This design was run with modified .lib files in place of the original ASAP7 PDK's. Gate delays, capacitances and power were changed (see the excerpt below), so these are not the results of the original ASAP7. The PDK's .lef, .gds and wire RC files are unchanged.

**src/rtl/bomb_pkg.sv**
```systemverilog
// ==== bomb_pkg : shared ctrl encoding, BCD limits, load clamp (rev 1.0) ====
`default_nettype none

package bomb_pkg;

  localparam logic [1:0] CTRL_NONE = 2'd0;
  localparam logic [1:0] CTRL_LOAD = 2'd1;
  localparam logic [1:0] CTRL_INCR = 2'd2;
  localparam logic [1:0] CTRL_DECR = 2'd3;

  localparam logic [3:0] BCD_MAX_DEC  = 4'd9;
  localparam logic [3:0] BCD_MAX_SEXA = 4'd5;

  function automatic logic [3:0] bcd_clamp(input logic [3:0] d, input logic sexa);
    logic [3:0] m;
    m = sexa ? BCD_MAX_SEXA : BCD_MAX_DEC;
    return (d > m) ? m : d;
  endfunction

endpackage

`default_nettype wire

```
**src/rtl/bomb_bcd_digit.sv**
```systemverilog
// ==== bomb_bcd_digit : one mod-10 / mod-6 digit of the ripple chain (rev 1.0) ====
`default_nettype none

module bomb_bcd_digit
  import bomb_pkg::*;
(
  input  logic [3:0] digit,
  input  logic       is_sexa,
  input  logic       inc_in,
  input  logic       dec_in,
  output logic [3:0] next_digit,
  output logic       carry_out,
  output logic       borrow_out,
  output logic       is_max,
  output logic       is_zero
);

  logic [3:0] max_val;

  assign max_val = is_sexa ? BCD_MAX_SEXA : BCD_MAX_DEC;
  assign is_max  = (digit == max_val);
  assign is_zero = (digit == 4'd0);

  always_comb begin
    next_digit = digit;
    carry_out  = 1'b0;
    borrow_out = 1'b0;
    if (inc_in) begin
      next_digit = is_max ? 4'd0 : digit + 4'd1;
      carry_out  = is_max;
    end else if (dec_in) begin
      next_digit = is_zero ? max_val : digit - 4'd1;
      borrow_out = is_zero;
    end
  end

endmodule

`default_nettype wire

```
**src/rtl/bomb_bcd_counter.sv**
```systemverilog
// ==== bomb_bcd_counter : DIGITS-digit BCD load/up/down counter (rev 1.0) ====
// Define BOMB_BCD_SATURATE_EN to block at the limits instead of wrapping.
`default_nettype none

module bomb_bcd_counter
  import bomb_pkg::*;
#(
  parameter int                DIGITS    = 4,
  parameter logic [DIGITS-1:0] SEXA_MASK = 4'b0010
) (
  input  logic                  clk,
  input  logic                  async_nreset,
  input  logic [1:0]            ctrl,
  input  logic [4*DIGITS-1:0]   data_in,
  output logic [4*DIGITS-1:0]   data_out,
  output logic                  zero,
  output logic                  full,
  output logic                  bound
);

  logic [4*DIGITS-1:0] cnt, cnt_nxt, arith, load_val;
  logic [DIGITS:0]     carry, borrow;
  logic [DIGITS-1:0]   dig_max, dig_zero;
  logic                bound_q, bound_nxt, wrap;

  assign carry[0]  = (ctrl == CTRL_INCR);
  assign borrow[0] = (ctrl == CTRL_DECR);

  generate
    for (genvar i = 0; i < DIGITS; i++) begin : g_digit
      bomb_bcd_digit u_digit (
        .digit      (cnt[4*i +: 4]),
        .is_sexa    (SEXA_MASK[i]),
        .inc_in     (carry[i]),
        .dec_in     (borrow[i]),
        .next_digit (arith[4*i +: 4]),
        .carry_out  (carry[i+1]),
        .borrow_out (borrow[i+1]),
        .is_max     (dig_max[i]),
        .is_zero    (dig_zero[i])
      );
      assign load_val[4*i +: 4] = bcd_clamp(data_in[4*i +: 4], SEXA_MASK[i]);
    end
  endgenerate

  // A carry or borrow escaping the top digit is exactly the boundary event.
  assign wrap = carry[DIGITS] | borrow[DIGITS];

  always_comb begin
    cnt_nxt   = cnt;
    bound_nxt = 1'b0;
    case (ctrl)
      CTRL_LOAD: cnt_nxt = load_val;
      CTRL_INCR, CTRL_DECR: begin
        bound_nxt = wrap;
`ifdef BOMB_BCD_SATURATE_EN
        cnt_nxt   = wrap ? cnt : arith;
`else
        cnt_nxt   = arith;
`endif
      end
      default: ;
    endcase
  end

  always_ff @(posedge clk or negedge async_nreset) begin
    if (!async_nreset) begin
      cnt     <= '0;
      bound_q <= 1'b0;
    end else begin
      cnt     <= cnt_nxt;
      bound_q <= bound_nxt;
    end
  end

  assign data_out = cnt;
  assign zero     = &dig_zero;
  assign full     = &dig_max;
  assign bound    = bound_q;

endmodule

`default_nettype wire

```
**config.mk**
```make
export PLATFORM = asap7
export DESIGN_NAME = bomb_bcd_counter
export DESIGN_NICKNAME = d
export VERILOG_FILES = /design/src/rtl/bomb_pkg.sv /design/src/rtl/bomb_bcd_digit.sv /design/src/rtl/bomb_bcd_counter.sv
export SDC_FILE = /design/constraint.sdc
export NUM_CORES = 1
export LEC_CHECK = 0
export BUFFER_PORTS_ARGS = -buffer_cell BUFx2_ASAP7_75t_R
export CAP_MARGIN = 40
export CORE_MARGIN = 1.2
export CORE_UTILIZATION = 55
export CORNER = TC
export CTS_CLUSTER_DIAMETER = 8
export DETAILED_ROUTE_END_ITERATION = 8
export GPL_TIMING_DRIVEN = 1
export PLACE_DENSITY = 0.8
export SYNTH_ARGS = -nofsm -noshare
export SYNTH_HDL_FRONTEND = slang
export SYNTH_SLANG_ARGS = --single-unit
export TC_NLDM_LIB_FILES = /design/modified/asap7sc7p5t_AO_RVT_TT_nldm_211120.lib /design/modified/asap7sc7p5t_INVBUF_RVT_TT_nldm_220122.lib /design/modified/asap7sc7p5t_OA_RVT_TT_nldm_211120.lib /design/modified/asap7sc7p5t_SIMPLE_RVT_TT_nldm_211120.lib /design/modified/asap7sc7p5t_SEQ_RVT_TT_nldm_220123.lib
```
**constraint.sdc**
```tcl
# times in ps, capacitances in fF
create_clock -name clk -period 450 [get_ports clk]
set_clock_uncertainty 15 [all_clocks]
set_input_delay 90 -clock clk [delete_from_list [all_inputs] [get_ports clk]]
set_output_delay 90 -clock clk [all_outputs]
set_load 2 [all_outputs]
```
**asap7_excerpts/config.mk**
```make
# Excerpt of asap7/config.mk
# The design's config.mk overrides what is set with ?=.
export DONT_USE_CELLS          = *x1p*_ASAP7* *xp*_ASAP7*
export DONT_USE_CELLS          += SDF* ICG*
export IO_PLACER_H             ?= M4
export IO_PLACER_V             ?= M5
export MIN_ROUTING_LAYER       ?= M2
export MIN_CLK_ROUTING_LAYER   ?= M4
export MAX_ROUTING_LAYER       ?= M7
```
**asap7_excerpts/tech.lef**
```lef
# Excerpt of asap7/lef/asap7_tech_1x_201209.lef
LAYER M2
  TYPE ROUTING ;
  DIRECTION HORIZONTAL ;
  WIDTH 0.018 ;
  PITCH 0.045 0.036 ;
END M2
LAYER M3
  TYPE ROUTING ;
  DIRECTION VERTICAL ;
  PITCH 0.036 ;
  WIDTH 0.018 ;
END M3
LAYER M4
  TYPE ROUTING ;
  DIRECTION HORIZONTAL ;
  PITCH 0.048 ;
  WIDTH 0.024 ;
END M4
LAYER M5
  TYPE ROUTING ;
  DIRECTION VERTICAL ;
  PITCH 0.048 ;
  WIDTH 0.024 ;
END M5
LAYER M6
  TYPE ROUTING ;
  DIRECTION HORIZONTAL ;
  PITCH 0.064 ;
  WIDTH 0.032 ;
END M6
LAYER M7
  TYPE ROUTING ;
  DIRECTION VERTICAL ;
  PITCH 0.064 ;
  WIDTH 0.032 ;
  TYPE ROUTING ;
  DIRECTION VERTICAL ;
END M7
# Excerpt of asap7/lef/asap7sc7p5t_28_R_1x_220121a.lef
SITE asap7sc7p5t
  CLASS CORE ;
  SIZE 0.054 BY 0.270 ;
END asap7sc7p5t
```
**asap7_excerpts/setRC.tcl**
```tcl
# Excerpt of asap7/setRC.tcl
# kohm/um and fF/um, for estimates until the routed wires are extracted.
set_layer_rc -layer M2 -resistance 4.62311E-02 -capacitance 1.84542E-01
set_layer_rc -layer M3 -resistance 3.63251E-02 -capacitance 1.53955E-01
set_layer_rc -layer M4 -resistance 2.03083E-02 -capacitance 1.89434E-01
set_layer_rc -layer M5 -resistance 1.93005E-02 -capacitance 1.71593E-01
set_layer_rc -layer M6 -resistance 1.18619E-02 -capacitance 1.76146E-01
set_layer_rc -layer M7 -resistance 1.25311E-02 -capacitance 1.47030E-01
set_wire_rc -signal -resistance 3.23151E-02 -capacitance 1.73323E-01
set_wire_rc -clock -resistance 5.13971E-02 -capacitance 1.44549E-01
```
**asap7_excerpts/modified/cells.lib**
```liberty
/* Modified .lib (not the original ASAP7 values) */
/* Excerpt of the modified library that the flow read. Cells: for some kinds of gate, the type with
   the most instances after synthesis (run 1). Some cells of the worst setup path after layout (run
   1) are included. Delay tables are given for some arcs of that path, cut to the rows and columns
   near its slews and loads. Further tables are examples, with their first few index points only.
   Units and nominal conditions, the same in each file, are given once. Other cells, attributes and
   tables are omitted. */
/* /design/modified/asap7sc7p5t_AO_RVT_TT_nldm_211120.lib (modified) */
library (asap7sc7p5t_AO_RVT_TT_nldm_211120) {
  delay_model : table_lookup;
  capacitive_load_unit (1,ff);
  leakage_power_unit : "1pW";
  time_unit : "1ps";
  voltage_unit : "1V";
  nom_voltage : 0.7;
  lu_table_template (delay_template_7x7_x1) {
    variable_1 : input_net_transition;
    variable_2 : total_output_net_capacitance;
  }
  power_lut_template (power_template_7x7_x1) {
    variable_1 : input_transition_time;
    variable_2 : total_output_net_capacitance;
  }
  cell (AO21x1_ASAP7_75t_R) {
    area : 0.08748;
    leakage_power () {
      value : 77.6531;
    }
    pin (Y) {
      direction : output;
      function : "(A1 * A2) + (B)";
      timing () {
        related_pin : "A1";
        timing_sense : positive_unate;
        timing_type : combinational;
        cell_rise (delay_template_7x7_x1) {
          index_1 ("5, 10");
          index_2 ("0.72, 1.44, 2.88");
          values ( \
            "16.1554, 19.3262, 25.0881", \
            "17.2288, 20.3982, 26.1547" \
          );
        }
      }
      internal_power () {
        related_pin : "B";
        when : "(!A1 * !A2)";
        rise_power (power_template_7x7_x1) {
          index_1 ("5, 10, 20");
          index_2 ("0.72, 1.44");
          values ( \
            "0.0899541, 0.0935621", \
            "0.0862517, 0.0896559", \
            "0.082624, 0.0854931" \
          );
        }
      }
    }
    pin (A1) {
      direction : input;
      capacitance : 0.44482;
    }
    pin (A2) {
      direction : input;
      capacitance : 0.456016;
    }
    pin (B) {
      direction : input;
      capacitance : 0.45659;
    }
  }
}
/* /design/modified/asap7sc7p5t_INVBUF_RVT_TT_nldm_220122.lib (modified) */
library (asap7sc7p5t_INVBUF_RVT_TT_nldm_211120) {
  lu_table_template (delay_template_7x7_x1) {
    variable_1 : input_net_transition;
    variable_2 : total_output_net_capacitance;
  }
  cell (BUFx2_ASAP7_75t_R) {
    area : 0.0729;
    leakage_power () {
      value : 139.155;
    }
    pin (Y) {
      direction : output;
      function : "A";
    }
    pin (A) {
      direction : input;
      capacitance : 0.59305;
    }
  }
  cell (BUFx3_ASAP7_75t_R) {
    area : 0.08748;
    pin (Y) {
      direction : output;
      function : "A";
      timing () {
        related_pin : "A";
        timing_sense : positive_unate;
        timing_type : combinational;
        cell_rise (delay_template_7x7_x1) {
          index_1 ("20, 40, 80");
          index_2 ("1.44, 2.88");
          values ( \
            "25.4991, 28.4633", \
            "32.0339, 35.0862", \
            "40.8541, 44.0726" \
          );
        }
      }
    }
    pin (A) {
      direction : input;
      capacitance : 0.698845;
    }
  }
  cell (INVx1_ASAP7_75t_R) {
    area : 0.04374;
    leakage_power () {
      value : 46.5545;
    }
    pin (Y) {
      direction : output;
      function : "!A";
      timing () {
        related_pin : "A";
        timing_sense : negative_unate;
        timing_type : combinational;
        cell_rise (delay_template_7x7_x1) {
          index_1 ("5, 10");
          index_2 ("0.72, 1.44, 2.88");
          values ( \
            "9.18651, 13.0889, 20.7154", \
            "11.5701, 15.4491, 23.0262" \
          );
        }
      }
    }
    pin (A) {
      direction : input;
      capacitance : 0.576533;
    }
  }
}
/* /design/modified/asap7sc7p5t_OA_RVT_TT_nldm_211120.lib (modified) */
library (asap7sc7p5t_OA_RVT_TT_nldm_211120) {
  lu_table_template (delay_template_7x7_x1) {
    variable_1 : input_net_transition;
    variable_2 : total_output_net_capacitance;
  }
  power_lut_template (power_template_7x7_x1) {
    variable_1 : input_transition_time;
    variable_2 : total_output_net_capacitance;
  }
  cell (OA211x2_ASAP7_75t_R) {
    area : 0.11664;
    leakage_power () {
      value : 141.017;
    }
    pin (Y) {
      direction : output;
      function : "(A1 * B * C) + (A2 * B * C)";
      timing () {
        related_pin : "A1";
        timing_sense : positive_unate;
        timing_type : combinational;
        cell_rise (delay_template_7x7_x1) {
          index_1 ("5, 10, 20");
          index_2 ("1.44, 2.88");
          values ( \
            "32.301, 37.4416", \
            "34.0311, 39.178", \
            "37.8313, 42.9597" \
          );
        }
      }
      internal_power () {
        related_pin : "C";
        when : "(!A1 * A2 * B)";
        rise_power (power_template_7x7_x1) {
          index_1 ("5, 10, 20");
          index_2 ("1.44, 2.88");
          values ( \
            "0.175153, 0.180906", \
            "0.173318, 0.179201", \
            "0.172012, 0.177444" \
          );
        }
      }
    }
    pin (A1) {
      direction : input;
      capacitance : 0.439283;
    }
    pin (A2) {
      direction : input;
      capacitance : 0.465217;
    }
    pin (B) {
      direction : input;
      capacitance : 0.354431;
    }
    pin (C) {
      direction : input;
      capacitance : 0.364009;
    }
  }
}
/* /design/modified/asap7sc7p5t_SIMPLE_RVT_TT_nldm_211120.lib (modified) */
library (asap7sc7p5t_SIMPLE_RVT_TT_nldm_211120) {
  lu_table_template (delay_template_7x7_x1) {
    variable_1 : input_net_transition;
    variable_2 : total_output_net_capacitance;
  }
  cell (AND2x2_ASAP7_75t_R) {
    area : 0.08748;
    leakage_power () {
      value : 158.773;
    }
    pin (Y) {
      direction : output;
      function : "(A * B)";
      timing () {
        related_pin : "A";
        timing_sense : positive_unate;
        timing_type : combinational;
        cell_rise (delay_template_7x7_x1) {
          index_1 ("20, 40");
          index_2 ("1.44, 2.88");
          values ( \
            "27.1157, 31.329", \
            "31.6001, 35.8838" \
          );
        }
      }
    }
    pin (A) {
      direction : input;
      capacitance : 0.396327;
    }
    pin (B) {
      direction : input;
      capacitance : 0.431584;
    }
  }
  cell (AND4x1_ASAP7_75t_R) {
    area : 0.10206;
    pin (Y) {
      direction : output;
      function : "(A * B * C * D)";
      timing () {
        related_pin : "C";
        timing_sense : positive_unate;
        timing_type : combinational;
        cell_rise (delay_template_7x7_x1) {
          index_1 ("5, 10, 20, 40");
          index_2 ("0.72, 1.44, 2.88, 5.76");
          values ( \
            "34.0736, 38.9427, 47.1068, 61.4678", \
            "35.2743, 40.1288, 48.2969, 62.6769", \
            "37.4083, 42.2598, 50.4199, 64.7884", \
            "41.3185, 46.2156, 54.4174, 68.8396" \
          );
        }
      }
    }
    pin (A) {
      direction : input;
      capacitance : 0.487588;
    }
    pin (B) {
      direction : input;
      capacitance : 0.453067;
    }
    pin (C) {
      direction : input;
      capacitance : 0.450429;
    }
    pin (D) {
      direction : input;
      capacitance : 0.465579;
    }
  }
  cell (NAND2x1_ASAP7_75t_R) {
    area : 0.08748;
    leakage_power () {
      value : 83.0243;
    }
    pin (Y) {
      direction : output;
      function : "(!A) + (!B)";
      timing () {
        related_pin : "A";
        timing_sense : negative_unate;
        timing_type : combinational;
        cell_rise (delay_template_7x7_x1) {
          index_1 ("5, 10");
          index_2 ("0.72, 1.44");
          values ( \
            "9.54693, 12.274", \
            "11.1251, 13.9417" \
          );
        }
      }
    }
    pin (A) {
      direction : input;
      capacitance : 0.772343;
    }
    pin (B) {
      direction : input;
      capacitance : 0.772458;
    }
  }
  cell (NOR2x1_ASAP7_75t_R) {
    area : 0.08748;
    leakage_power () {
      value : 41.852;
    }
    pin (Y) {
      direction : output;
      function : "(!A * !B)";
      timing () {
        related_pin : "A";
        timing_sense : negative_unate;
        timing_type : combinational;
        cell_rise (delay_template_7x7_x1) {
          index_1 ("5, 10, 20");
          index_2 ("0.72, 1.44, 2.88");
          values ( \
            "9.21118, 11.9957, 17.4812", \
            "10.7035, 13.51, 19.024", \
            "13.0728, 16.1957, 21.7393" \
          );
        }
      }
    }
    pin (A) {
      direction : input;
      capacitance : 1.14155;
    }
    pin (B) {
      direction : input;
      capacitance : 1.15959;
    }
  }
  cell (OR3x1_ASAP7_75t_R) {
    area : 0.08748;
    leakage_power () {
      value : 81.9928;
    }
    pin (Y) {
      direction : output;
      function : "(A) + (B) + (C)";
      timing () {
        related_pin : "A";
        timing_sense : positive_unate;
        timing_type : combinational;
        cell_rise (delay_template_7x7_x1) {
          index_1 ("5, 10, 20");
          index_2 ("0.72, 1.44");
          values ( \
            "13.5708, 16.6923", \
            "15.28, 18.3956", \
            "18.2125, 21.3356" \
          );
        }
      }
    }
    pin (A) {
      direction : input;
      capacitance : 0.567849;
    }
    pin (B) {
      direction : input;
      capacitance : 0.53094;
    }
    pin (C) {
      direction : input;
      capacitance : 0.531214;
    }
  }
  cell (TIEHIx1_ASAP7_75t_R) {
    area : 0.04374;
    leakage_power () {
      value : 0.63132;
    }
    pin (H) {
      direction : output;
      function : "1";
    }
  }
  cell (XNOR2x2_ASAP7_75t_R) {
    area : 0.16038;
    leakage_power () {
      value : 132.461;
    }
    pin (Y) {
      direction : output;
      function : "(A * B) + (!A * !B)";
      timing () {
        related_pin : "A";
        timing_sense : positive_unate;
        timing_type : combinational;
        when : "B";
        cell_rise (delay_template_7x7_x1) {
          index_1 ("5, 10, 20");
          index_2 ("1.44, 2.88");
          values ( \
            "35.5271, 41.5228", \
            "37.4003, 43.3952", \
            "41.0476, 47.0227" \
          );
        }
      }
    }
    pin (A) {
      direction : input;
      capacitance : 0.962928;
    }
    pin (B) {
      direction : input;
      capacitance : 0.930945;
    }
  }
}
/* /design/modified/asap7sc7p5t_SEQ_RVT_TT_nldm_220123.lib (modified) */
library (asap7sc7p5t_SEQ_RVT_TT_nldm_220123) {
  lu_table_template (delay_template_7x7) {
    variable_1 : input_net_transition;
    variable_2 : total_output_net_capacitance;
  }
  power_lut_template (passive_power_template_7x1) {
    variable_1 : input_transition_time;
  }
  cell (DFFASRHQNx1_ASAP7_75t_R) {
    area : 0.37908;
    leakage_power () {
      value : 181.79;
    }
    pin (QN) {
      direction : output;
      function : "IQN";
      timing () {
        related_pin : "CLK";
        timing_sense : non_unate;
        timing_type : rising_edge;
        cell_rise (delay_template_7x7) {
          index_1 ("40, 80, 160");
          index_2 ("1.44, 2.88");
          values ( \
            "102.04, 115.015", \
            "114.052, 127.027", \
            "130.368, 143.343" \
          );
        }
      }
    }
    pin (CLK) {
      direction : input;
      capacitance : 0.518447;
      internal_power () {
        when : "(!D * !RESETN * !SETN * !QN)";
        rise_power (passive_power_template_7x1) {
          index_1 ("5, 10, 20");
          values ( \
            "0.317747, 0.314289, 0.308481" \
          );
        }
      }
    }
    pin (D) {
      direction : input;
      capacitance : 0.62908;
    }
    pin (RESETN) {
      direction : input;
      capacitance : 0.828565;
    }
    pin (SETN) {
      direction : input;
      capacitance : 1.20898;
    }
    ff (IQN,IQNN) {
      clear : "!SETN";
      clocked_on : "CLK";
      next_state : "!D";
      preset : "!RESETN";
    }
  }
}
```
Results with the modified .lib:
### Yosys cells after proc, flatten, opt, wreduce, memory -nomap -nowiden

Index checks and enable logic that the tools add are counted.

* output and inout bits: 19
* flip-flop bits (word level): 17
* bits of input ports: 20
* logic and storage cells: 75

* magnitude comparators: 4
* mux-type cells: 34
* add/sub/neg operators: 8
* reduce and logical (&&, ||, !) cells: 12
* bitwise logic cells: 1
* eq/ne operators: 11

Operator list (count)
* 4-bit 2-to-1 mux: 20
* 16-bit case mux with 2 select lines: 1
* 4-bit by 1-bit adder with 4-bit output, second input constant: 4
* 4-bit logical NOT: 4
* 4-bit by 1-bit subtractor with 4-bit output, second input constant: 4
* 1-bit 2-to-1 mux: 13
* 4-bit == test, second input constant: 3
* 4-bit greater-than comparator, second input constant: 3
* 3-bit by 1-bit inequality test with 1-bit output, second input constant: 4
* 2-bit AND reduction: 4
* 4-bit AND reduction: 2
* 2-bit == test, second input constant: 2
* 4-bit by 3-bit == test with 1-bit output, second input constant: 1
* 4-bit by 3-bit greater-than comparator with 1-bit output, second input constant: 1
* 2-bit by 1-bit == test with 1-bit output, second input constant: 1
* 2-bit nonzero test: 1
* 2-bit OR reduction: 1
* 1-bit OR: 1

### Depth between registers and ports, before layout

Gate-level depths: netlist (run 1).

* depth after elaboration: 11
* gate-level depth with buffers: 7
* depth with buffers taken out: 5

### Modules after synthesis

A second synthesis (run 1) with hierarchy kept.

* cell total of the unflattened synthesis: 275
* area, all modules: 30.749 um^2

By module, submodules not included
* bomb_bcd_digit: sequential area each 0.000 um^2, instances 4, area an instance 4.024 um^2, cells an instance 41
* bomb_bcd_counter: sequential area each 6.444 um^2, instances 1, area an instance 14.653 um^2, cells an instance 111

### Least setup slack after synthesis (run 1)

No wires, ideal clock.

* path type: register to output
* from: register cnt[4] (netlist: data_out[4])
* to: output port full
* slack: 60.4 ps
* data required time: 345.0 ps
* buffers on the path: 1
* stages on the path, launching flop included: 5
* arrival: 284.6 ps
* cell sequence: DFFASRHQNx1 INVx2 AND4x1 BUFx3 AND4x1

* cells in the longest elaborated chain, start to end: 2

Ends and longest elaborated chain
* from (decl): RTL line bomb_bcd_counter.sv:21 `logic [4*DIGITS-1:0] cnt, cnt_nxt, arith, load_val;`
* from (signal assigned): RTL line bomb_bcd_counter.sv:71 `cnt <= cnt_nxt;`
* 4-bit by 3-bit == test with 1-bit output: RTL line bomb_bcd_digit.sv:21 `assign is_max = (digit == max_val);`
* 4-bit AND reduction: RTL line bomb_bcd_counter.sv:78 `assign full = &dig_max;`
* to (decl): RTL line bomb_bcd_counter.sv:17 `output logic full,`

No other way between the ends.

### Final worst setup path (run 1)

* from: register cnt[4] (netlist: data_out[4])
* to: output port zero

* cells in the longest elaborated chain, start to end: 2

Ends and longest elaborated chain
* 4-bit logical NOT: RTL line bomb_bcd_digit.sv:22 `assign is_zero = (digit == 4'd0);`
* 4-bit AND reduction: RTL line bomb_bcd_counter.sv:77 `assign zero = &dig_zero;`
* to (decl): RTL line bomb_bcd_counter.sv:16 `output logic zero,`

No other way between the ends.

### The excerpt's cells in the synthesized netlist (run 1)

Cells by type
* AO21x1: count 20, total area 1.750 um^2
* INVx1: count 18, total area 0.787 um^2
* DFFASRHQNx1: count 17, total area 6.444 um^2
* OA211x2: count 14, total area 1.633 um^2
* AND2x2: count 14, total area 1.225 um^2
* AND4x1: count 12, total area 1.225 um^2
* OR3x1: count 12, total area 1.050 um^2
* BUFx2: count 11, total area 0.802 um^2
* NOR2x1: count 8, total area 0.700 um^2
* BUFx3: count 6, total area 0.525 um^2
* XNOR2x2: count 5, total area 0.802 um^2
* NAND2x1: count 5, total area 0.437 um^2
* TIEHIx1: count 1, total area 0.044 um^2
* other types (25): count 73, total area 8.558 um^2
* total: count 216, total area 25.982 um^2

### Slew, load and delay along the final worst setup path (run 1)

With extracted wires. A load is pins plus wire; the timer also models wire resistance, so a delay can differ from the table's value at that load.

* path type: register to output
* clock arrival at the launching flip-flop: 58.8 ps

Arcs
* DFFASRHQNx1: timing arc CLK to QN, transitions rise to rise, input wire delay 0.0 ps, input slew 41.6 ps, output load 2.04 fF, cell delay 107.8 ps
* BUFx3: timing arc A to Y, transitions rise to rise, input wire delay 0.1 ps, input slew 48.8 ps, output load 1.38 fF, cell delay 33.8 ps
* AND4x1: timing arc C to Y, transitions rise to rise, input wire delay 0.1 ps, input slew 12.4 ps, output load 1.33 fF, cell delay 39.9 ps
* AND2x2: timing arc A to Y, transitions rise to rise, input wire delay 0.1 ps, input slew 24.0 ps, output load 0.98 fF, cell delay 26.7 ps
* AND4x1: timing arc C to Y, transitions rise to rise, input wire delay 0.1 ps, input slew 12.3 ps, output load 1.58 fF, cell delay 41.4 ps
* BUFx3: timing arc A to Y, transitions rise to rise, input wire delay 0.2 ps, input slew 26.2 ps, output load 2.14 fF, cell delay 28.9 ps

* arrival: 338.1 ps
* data required time: 345.0 ps
* slack: 6.9 ps

Results with the modified .lib:
==> flow_summary.ini, run 1 <==
[timing]
worst_pin_slew_ps = 107.3
period_needed_ps = 443.1
drv_slew = 0
worst_slack_ps = 6.862
fmax_mhz = 2257
fin_crit_sh = 0.9848
slew_headroom = 0.6647
final_hold_viol_count = 0
rsz0062_at_grt = yes
finalSetupViolCount = 0

[worst_setup_path]
crit_family = simple AND/OR/NAND/NOR gates
rrSetupSlack_ps = 50
crit_path_end = zero
critPathKind = reg -> out
critPathMaxStageDelay_ps = 108
crit_cells = 5
r2r-start = data_out[8]$_DFFE_PN0P_
crit_buf_inv = 2
worstPathMaxFanout = 2
end_kind = output port
path_cells = BUFx3, AND4x1, AND2x2, AND4x1, BUFx3
cp_data_arrival_time_ps = 338
start_kind = flip-flop
cp-startpoint = data_out[4]$_DFFE_PN0P_
cp_slowest_cell = DFFASRHQNx1
r2r_cells = 7
worstReg2RegEnd = data_out[11]$_DFFE_PN0P_
critPathRequiredTime_ps = 345

[clock_network]
clock_latency_ps = 59
cts.clk_slew.worst_paths_ps = 42
cts_buffers = 3
cts-root-buf = BUFx2
htreeDepth = 1
cts_buffer_depth = 2
clock-sinks = 17
cts_tree = built

[pwr]
power_density_mw_per_mm2 = 9404
p_leak_uw = 0.01998
ir_drop_mv = 2.144
power_uw = 298.3

[global_routing]
grt_pass1_vias = 2051
overflow = 0
grt_start_max_net_pins = 19
grt_pass1_wl_um = 936
grt_usage = 0.08150

[floorplan]
core_area_um2 = 44.09
dieHeight_um = 9.273
initial_utilization = 0.5893
ios = 39
num_rows = 24
die_area_um2 = 85.99
die-width_um = 9.273

[yosys]
synth_cell_types = 38
ys_seq_elements = 17
yosysTopAreaCell = DFFASRHQNx1
synthCells = 216
synth-seq-area-share = 0.2480
synthFlopType = DFFASRHQNx1
synth-async-reset-ratio = 1.000
syn_area_um2 = 25.98
synth_top_area_frac = 0.2480
synth.avg_cell_area_um2 = 0.1203
synth.area.top_cells = DFFASRHQNx1 (25%), AO21x1 (6.7%), OA211x2 (6.3%)
yosys_warnings = 1

[placement]
place.gp.congestion = 0.5375
port_buffers = 38
place.detailed.hpwl_um = 423.2
dp_slack_ps = 61.41

[drt]
drtIter0Drc = 86
drt_pass1_iterations = 4
detail-route-antenna-nets = 0
drc = 0
vias = 2349
postRouteWirelength_um = 586
vias_per_cell = 7.162
avgRoutedWirePerCell_um = 1.787

[job]
maxCapViolCount = 0

[cells_and_area]
final_layout_size_suffix_gt1_frac = 0.4786
num-nets-final = 301
synthToLayoutAreaGrowth_pct = 22.11
diodes = 0
fillers = 267

[hold_path]
worst_hold_path_type = in -> async

[outcome]
outcome = completed
## what timing repair did
item / CTS / global route
gates resized for setup: 1 / 2
hold buffers: 0 / 0
setup buffers: 12 / 5
pin swaps: 1 / 2
endpoints found under the setup margin: 2 / 2
hold endpoints to repair: 0 / 0
## routing by layer
| layer | global-route usage | vias to the layer above | routed length (um) |
|---|---|---|---|
| M1 | - | 900 | - |
| M2 | 0.1866 | 1268 | 213 |
| M3 | 0.1586 | 162 | 286 |
| M4 | 0.01923 | 19 | 63 |
| M5 | 0.03070 | 0 | 22 |
| M6 | 0 | 0 | 0 |
| M7 | 0 | - | 0 |
## layout make-up
type / instances / area, um2 / area share
multi-input cells: 155 / 16.74 / 0.5276
flip-flops and latches: 17 / 6.444 / 0.2031
repair buffers: 63 / 4.972 / 0.1567
well taps: 48 / 1.400 / 0.04412
inverters: 24 / 1.166 / 0.03676
tie cells: 17 / 0.7436 / 0.02344
clock buffers: 3 / 0.2187 / 0.006893
clock inverters: 1 / 0.04374 / 0.001379
## per-stage QoR
stage / hold WS [ps] / TNS, ps / area, um2 / utilization / instances
3_3_place_gp: 82.22 / 0 / 29.93 / 0.6789 / 307
3_5_place_dp: 82.96 / 0 / 29.93 / 0.6789 / 307
4_1_cts: 3.142 / 0 / 31.26 / 0.7090 / 323
6_report: 4.684 / 0 / 31.73 / 0.7196 / 328
2_1_floorplan: 42.83 / 0 / 26.68 / - / 232
5_1_grt: 1.664 / -5.968 / 31.73 / 0.7196 / 328
## synth_stat cells (all sizes together) (2+ instances only)
master,instances
OA211,14
AO31,2
NAND2,5
AND3,5
OAI22,2
AND4,12
OR3,13
NOR2,9
AOI21,3
XOR2,2
OR4,8
XNOR2,5
BUF,19
AO221,6
AO32,3
OR2,4
AO21,20
AND2,14
INV,24
OA21,14
DFFASRHQN,17
OAI21,5
## logic make-up after synthesis
logic type	after synthesis	share of synthesized area
AO/OA/AOI/OAI	74	0.3288
XOR/XNOR	7	0.04321
buffers and inverters	43	0.1072
flip-flops	17	0.2480
other	1	0.001684
AND/OR/NAND/NOR	74	0.2710
## how the worst min path moves through the flow
stage                                    end  slack, ps
floorplan                    bound$_DFF_PN0_         43
global placement    data_out[15]$_DFFE_PN0P_         82
detailed placement  data_out[12]$_DFFE_PN0P_         83
CTS                 data_out[15]$_DFFE_PN0P_          3
global route        data_out[15]$_DFFE_PN0P_          2
finish              data_out[12]$_DFFE_PN0P_          5
## state kept, by name (all words and copies together) (netlist names)
signal,flops
data_out,16
bound,1
## placed cells by master (no fill, tap or decap), types with 6 or more instances in the layout
| cell | Yosys | routed |
|---|---|---|
| OA211x2 | 14 | 14 |
| AND2x2 | 14 | 14 |
| NOR2x1 | 8 | 8 |
| AND4x1 | 12 | 10 |
| DFFASRHQNx1 | 17 | 17 |
| INVx1 | 18 | 19 |
| OR4x1 | 8 | 8 |
| AO21x1 | 20 | 20 |
| OR3x1 | 12 | 12 |
| BUFx2 | 11 | 40 |
| BUFx3 | 6 | 26 |
| TIEHIx1 | 1 | 17 |
| OA21x2 | 14 | 14 |
| AO221x1 | 6 | 6 |
## power breakdown
group          leakage [uW]  internal (uW)  total [uW]  switching [uW]
combinational        0.0179            116         198            81.7
sequential          0.00185           62.0        73.1            11.1
clock              0.000232           11.3        27.2            15.9
total                0.0200            190         298             109
## worst reg2reg max path, stage delays in order (launching register included)
cell and delay, ps:
DFFASRHQNx1 118, BUFx3 38, BUFx3 25, AND3x1 35
XNOR2x2 60, AO21x1 21, OA211x2 44, OAI22x1 20
Note: power is estimated with default switching activity, not from simulation.
==> run 2: changes to the inputs <==
Settings changed: CTS_BUF_LIST set to BUFx8_ASAP7_75t_R BUFx16f_ASAP7_75t_R.
Results with the modified .lib:
==> run 2 against run 1 <==
Sequential share of layout area hardly changed. Sequential power rose by 2.9%. Total power up 6.4%. Via count down 2.0%. Die area stayed put. Fmax grew 0.20%. Global-route usage down 0.20 points. Setup slack improved by 0.88 ps. Flip-flop and latch count did not move. Critical path type unchanged. Largest cell class unchanged.
==> flow_summary.ini, run 2 (same netlist as run 1, synthesis figures left out) <==
[worst_setup_path]
end_kind = output port
cp_data_arrival_time_ps = 337
critPathRequiredTime_ps = 345
critPathKind = reg -> out
worstPathMaxFanout = 3
start_kind = flip-flop
r2r_cells = 7

[clock_network]
cts-root-buf = BUFx8
cts.clk_slew.worst_paths_ps = 19
cts_buffer_depth = 2
ctsHoldBuffers = 0
clock_latency_ps = 57
cts_tree = built
cts_buffers = 3
clock-sinks = 17
htreeDepth = 1

[drt]
drtIter0Drc = 53
avgRoutedWirePerCell_um = 1.791
detail-route-antenna-nets = 0
vias = 2303
drt-m2-wl_um = 209
wl_m3_um = 288
vias_per_cell = 7.086
drt_pass1_iterations = 4
dr_wl_m4_um = 65
drc = 0
postRouteWirelength_um = 582

[timing]
fin_crit_sh = 0.9828
fmax_mhz = 2261
finalSetupViolCount = 0
period_needed_ps = 442.3
setup_tns_ps = 0
final_hold_viol_count = 0
slew_headroom = 0.6615
rsz0062_at_grt = no
drv_slew = 0
worst_pin_slew_ps = 108.3

[job]
maxCapViolCount = 0

[floorplan]
dieHeight_um = 9.273
core_area_um2 = 44.09
num_rows = 24
die_area_um2 = 85.99
die-width_um = 9.273
initial_utilization = 0.5893
ios = 39

[pwr]
power_density_mw_per_mm2 = 9999
ir_drop_mv = 2.574
p_leak_uw = 0.02004

[global_routing]
grt_pass1_vias = 2007
grt_pass1_wl_um = 924
grt_usage = 0.07953
overflow = 0
grt_start_max_net_pins = 19

[cells_and_area]
final_layout_size_suffix_gt1_frac = 0.4729
final_cell_mix = BUFx2 (38), BUFx3 (22), AO21x1 (20)
largest_reg_flops = 16
layout_commonest_cell = BUFx2
num-nets-final = 298
synthToLayoutAreaGrowth_pct = 22.22
final_area_um2 = 31.76
diodes = 0
fillers = 263

[outcome]
outcome = completed

[placement]
port_buffers = 38
dpl_cell_area_um2 = 29.93
place.gp.congestion = 0.5375
place.detailed.hpwl_um = 423.2

[hold_path]
worst_hold_path_type = in -> async
## run 2: cell count changes in the layout (fill, tap and decap cells not counted), sizes merged
cell	before	now
BUF	66	63
## run 2: area by class of cell
cell class                      instances  area, um2  area share
Timing Repair Buffer                   60      4.695      0.1478
Tap cell                               48      1.400     0.04408
Clock inverter                          1    0.04374    0.001377
Tie cell                               17     0.7436     0.02342
Clock buffer                            3     0.5249     0.01653
Multi-Input combinational cell        155      16.74      0.5271
Sequential cell                        17      6.444      0.2029
Inverter                               24      1.166     0.03673
## run 2: repair_timing
action	CTS	global route
pin swaps	0	1
endpoints found under the setup margin	2	2
gates resized for setup	0	2
setup buffers	7	8
## run 2: through the flow
step / hold slack, ps / std cells / setup slack (ps) / util / power, uW
2_1_floorplan: 42.83 / 232 / 60.43 / - / 215.4
3_3_place_gp: 82.22 / 307 / 62.03 / 0.6789 / 240.4
3_5_place_dp: 82.96 / 307 / 61.41 / 0.6789 / 241.0
4_1_cts: 16.35 / 318 / 2.945 / 0.7057 / 303.2
5_1_grt: 16.77 / 325 / 0.3549 / 0.7202 / 328.2
6_report: 16.23 / 325 / 7.740 / 0.7202 / 317.5
## run 2: worst max-delay path: stages (launching register included)
cell,delay (ps)
DFFASRHQNx1,98
BUFx3,34
AND4x2,48
AND2x2,28
AND4x1,41
BUFx2,31
## run 2: path summary, 6_finish.rpt
check                                        startpoint                       end  slack (ps)
worst max-delay path            data_out[4]$_DFFE_PN0P_                      zero           8
worst min register to register  data_out[8]$_DFFE_PN0P_   data_out[8]$_DFFE_PN0P_         103
worst max register to register  data_out[8]$_DFFE_PN0P_  data_out[11]$_DFFE_PN0P_          56
min in group clk                            data_in[15]  data_out[15]$_DFFE_PN0P_          50
worst min-delay path                       async_nreset  data_out[12]$_DFFE_PN0P_          16
max in group asynchronous                  async_nreset           bound$_DFF_PN0_         375
## run 2: where the power goes
group	switching (uW)	internal, uW	total (uW)	leakage, uW
sequential	12.7	62.5	75.2	0.00185
clock	17.0	35.6	52.6	0.000754
combinational	78.8	111	190	0.0174
## run 2: layer usage
layer / vias up / global-route usage / share of wire
M2: 1221 / 0.1853 / 0.36
M1: 894 / - / -
M7: - / 0 / 0
M3: 168 / 0.1554 / 0.49
M6: 0 / 0 / 0
M4: 20 / 0.02205 / 0.11
M5: 0 / 0.02193 / 0.033
==> run 3: changes to the inputs <==
--- a/config.mk
+++ b/config.mk
@@ -8,3 +8,3 @@
 export BUFFER_PORTS_ARGS = -buffer_cell BUFx2_ASAP7_75t_R
-export CAP_MARGIN = 40
+export CAP_MARGIN = 20
 export CORE_MARGIN = 1.2
==> constraint.sdc (replaced) <==
# times in ps, capacitances in fF
create_clock -name clk -period 450 [get_ports clk]
set_clock_uncertainty 15 [all_clocks]
set_input_delay 45 -clock clk [delete_from_list [all_inputs] [get_ports clk]]
set_output_delay 45 -clock clk [all_outputs]
set_load 2 [all_outputs]
Results with the modified .lib:
==> run 3 against run 2 <==
Clock power is 4.2% higher. Fmax is 1.7% higher. Setup slack better by 7.5 ps. Flip-flop and latch count stayed put. Cell area is 4.5% lower. Register-to-register slack better by 7 ps. Final cell count is 4.9% lower. Total power is 8.3% lower. Non-clock buffer count is 16 lower. Via count is 4.7% lower. Critical path depth is 1 lower. Largest cell class unchanged. Highest routed layer unchanged.
==> flow_summary.ini, run 3 (same netlist as run 1, synthesis figures left out) <==
[worst_setup_path]
start_kind = flip-flop
r2r_cells = 5
critPathRequiredTime_ps = 390
end_kind = output port
cp-startpoint = data_out[6]$_DFFE_PN0P_
r2r-start = data_out[6]$_DFFE_PN0P_
rrSetupSlack_ps = 63
worstPathMaxFanout = 12
critPathKind = reg -> out
worstReg2RegEnd = data_out[14]$_DFFE_PN0P_
cp_data_arrival_time_ps = 375

[cells_and_area]
largest_reg_flops = 16
layout_commonest_cell = BUFx2
fillers = 271
final_cell_mix = BUFx2 (40), AO21x1 (20), INVx1 (18)
final_layout_size_suffix_gt1_frac = 0.4368
diodes = 0
synthToLayoutAreaGrowth_pct = 16.72
num-nets-final = 282

[clock_network]
cts_buffer_depth = 2
cts_buffers = 3
cts.clk_slew.worst_paths_ps = 21
cts_tree = built
cts_resized = 0
ctsHoldBuffers = 2
cts_setup_buffers = 0
cts-root-buf = BUFx8
clock_latency_ps = 58
htreeDepth = 1
clock-sinks = 17

[pwr]
switchingPower_uw = 104.6
ir_drop_mv = 2.997
power_frac_seq = 0.284
p_int_uw = 186.5
p_leak_uw = 0.01798
switching_share = 0.3594
power_uw = 291.1
power_density_mw_per_mm2 = 9600
p_comb_frac = 0.528
clock_power_share = 0.188

[hold_path]
worst_hold_path_type = in -> reg
min-delay-start = data_in[15]
min_to = data_out[15]$_DFFE_PN0P_
min_path_cells = 3

[floorplan]
initial_utilization = 0.5893
core_area_um2 = 44.09
dieHeight_um = 9.273
num_rows = 24
ios = 39
die-width_um = 9.273
die_area_um2 = 85.99

[drt]
vias_per_cell = 7.104
vias = 2195
avgRoutedWirePerCell_um = 1.751
drt_pass1_iterations = 4
drc = 0
drt-m2-wl_um = 209
postRouteWirelength_um = 541
detail-route-antenna-nets = 0
dr_wl_m4_um = 46
drtIter0Drc = 76
wl_m3_um = 264

[timing]
finalSetupViolCount = 0
setup_tns_ps = 0
fmax_mhz = 2300
slew_headroom = 0.5851
final_hold_viol_count = 0
period_needed_ps = 434.7
worst_pin_slew_ps = 132.8
fin_crit_sh = 0.9661
rsz0062_at_grt = no
drv_slew = 0

[global_routing]
grt_pass1_vias = 2017
grt_pass1_wl_um = 905
grt_start_max_net_pins = 19
grt_usage = 0.07791
overflow = 0

[placement]
place.gp.congestion = 0.5225
port_buffers = 38
place.detailed.hpwl_um = 411.3

[outcome]
outcome = completed

[job]
maxCapViolCount = 0
run 3: cell types whose count changed in the layout (fill, tap and decap cells not counted):
cell    previous run  this run
INVx3              0         1
AND4x2             2         0
BUFx3             22         4
BUFx2             38        40
AND4x1            10        12
INVx1             19        18
run 3: area by class of cell:
type	count	area, um2	share of cell area
clock buffer	3	0.5249	0.01731
timing repair buffer	44	3.266	0.1077
tie	17	0.7436	0.02452
sequential	17	6.444	0.2125
multi-input combinational	155	16.71	0.5510
tap	48	1.400	0.04615
clock inverter	1	0.07290	0.002404
inverter	24	1.166	0.03846
run 3: worst max-delay path: stages (launching register included):
cell         delay, ps
DFFASRHQNx1        129
INVx2               30
AND4x1              78
AND4x1              48
BUFx2               30
run 3: worst max-delay path by stage:
stage / endpoint / slack (ps)
floorplan: data_out[8]$_DFFE_PN0P_ / 82
global placement: data_out[15]$_DFFE_PN0P_ / 74
detailed placement: data_out[15]$_DFFE_PN0P_ / 72
CTS: full / 19
global route: full / 5
finish: full / 15
run 3: power by group through the flow:
stage	sequential [uW]	combinational [uW]	clock, uW
final	82.7	154	54.8
after global routing	84.0	161	55.8
after CTS	82.6	153	54.5
after detailed placement	83.9	152	0
after global placement	83.5	152	0
after floorplan	78.4	137	0
run 3: layer usage:
layer,vias to the layer above,track usage,part of all wire
M1,862,-,-
M2,1185,0.1802,0.39
M3,132,0.1525,0.49
M4,16,0.01876,0.085
M5,0,0.02583,0.037
M6,0,0,0
M7,-,0,0
run 3: through the flow:
step | worst slack (ps) | hold slack [ps] | area (um2) | utilization | cells
6_report | 15.27 | 1.304 | 30.33 | 0.6878 | 309
3_5_place_dp | 71.87 | 37.21 | 29.58 | 0.6710 | 303
4_1_cts | 18.52 | 1.199 | 30.33 | 0.6878 | 309
5_1_grt | 5.100 | 4.400 | 30.33 | 0.6878 | 309
3_3_place_gp | 73.72 | 37.03 | 29.58 | 0.6710 | 303
2_1_floorplan | 81.79 | -2.167 | 26.68 | - | 232
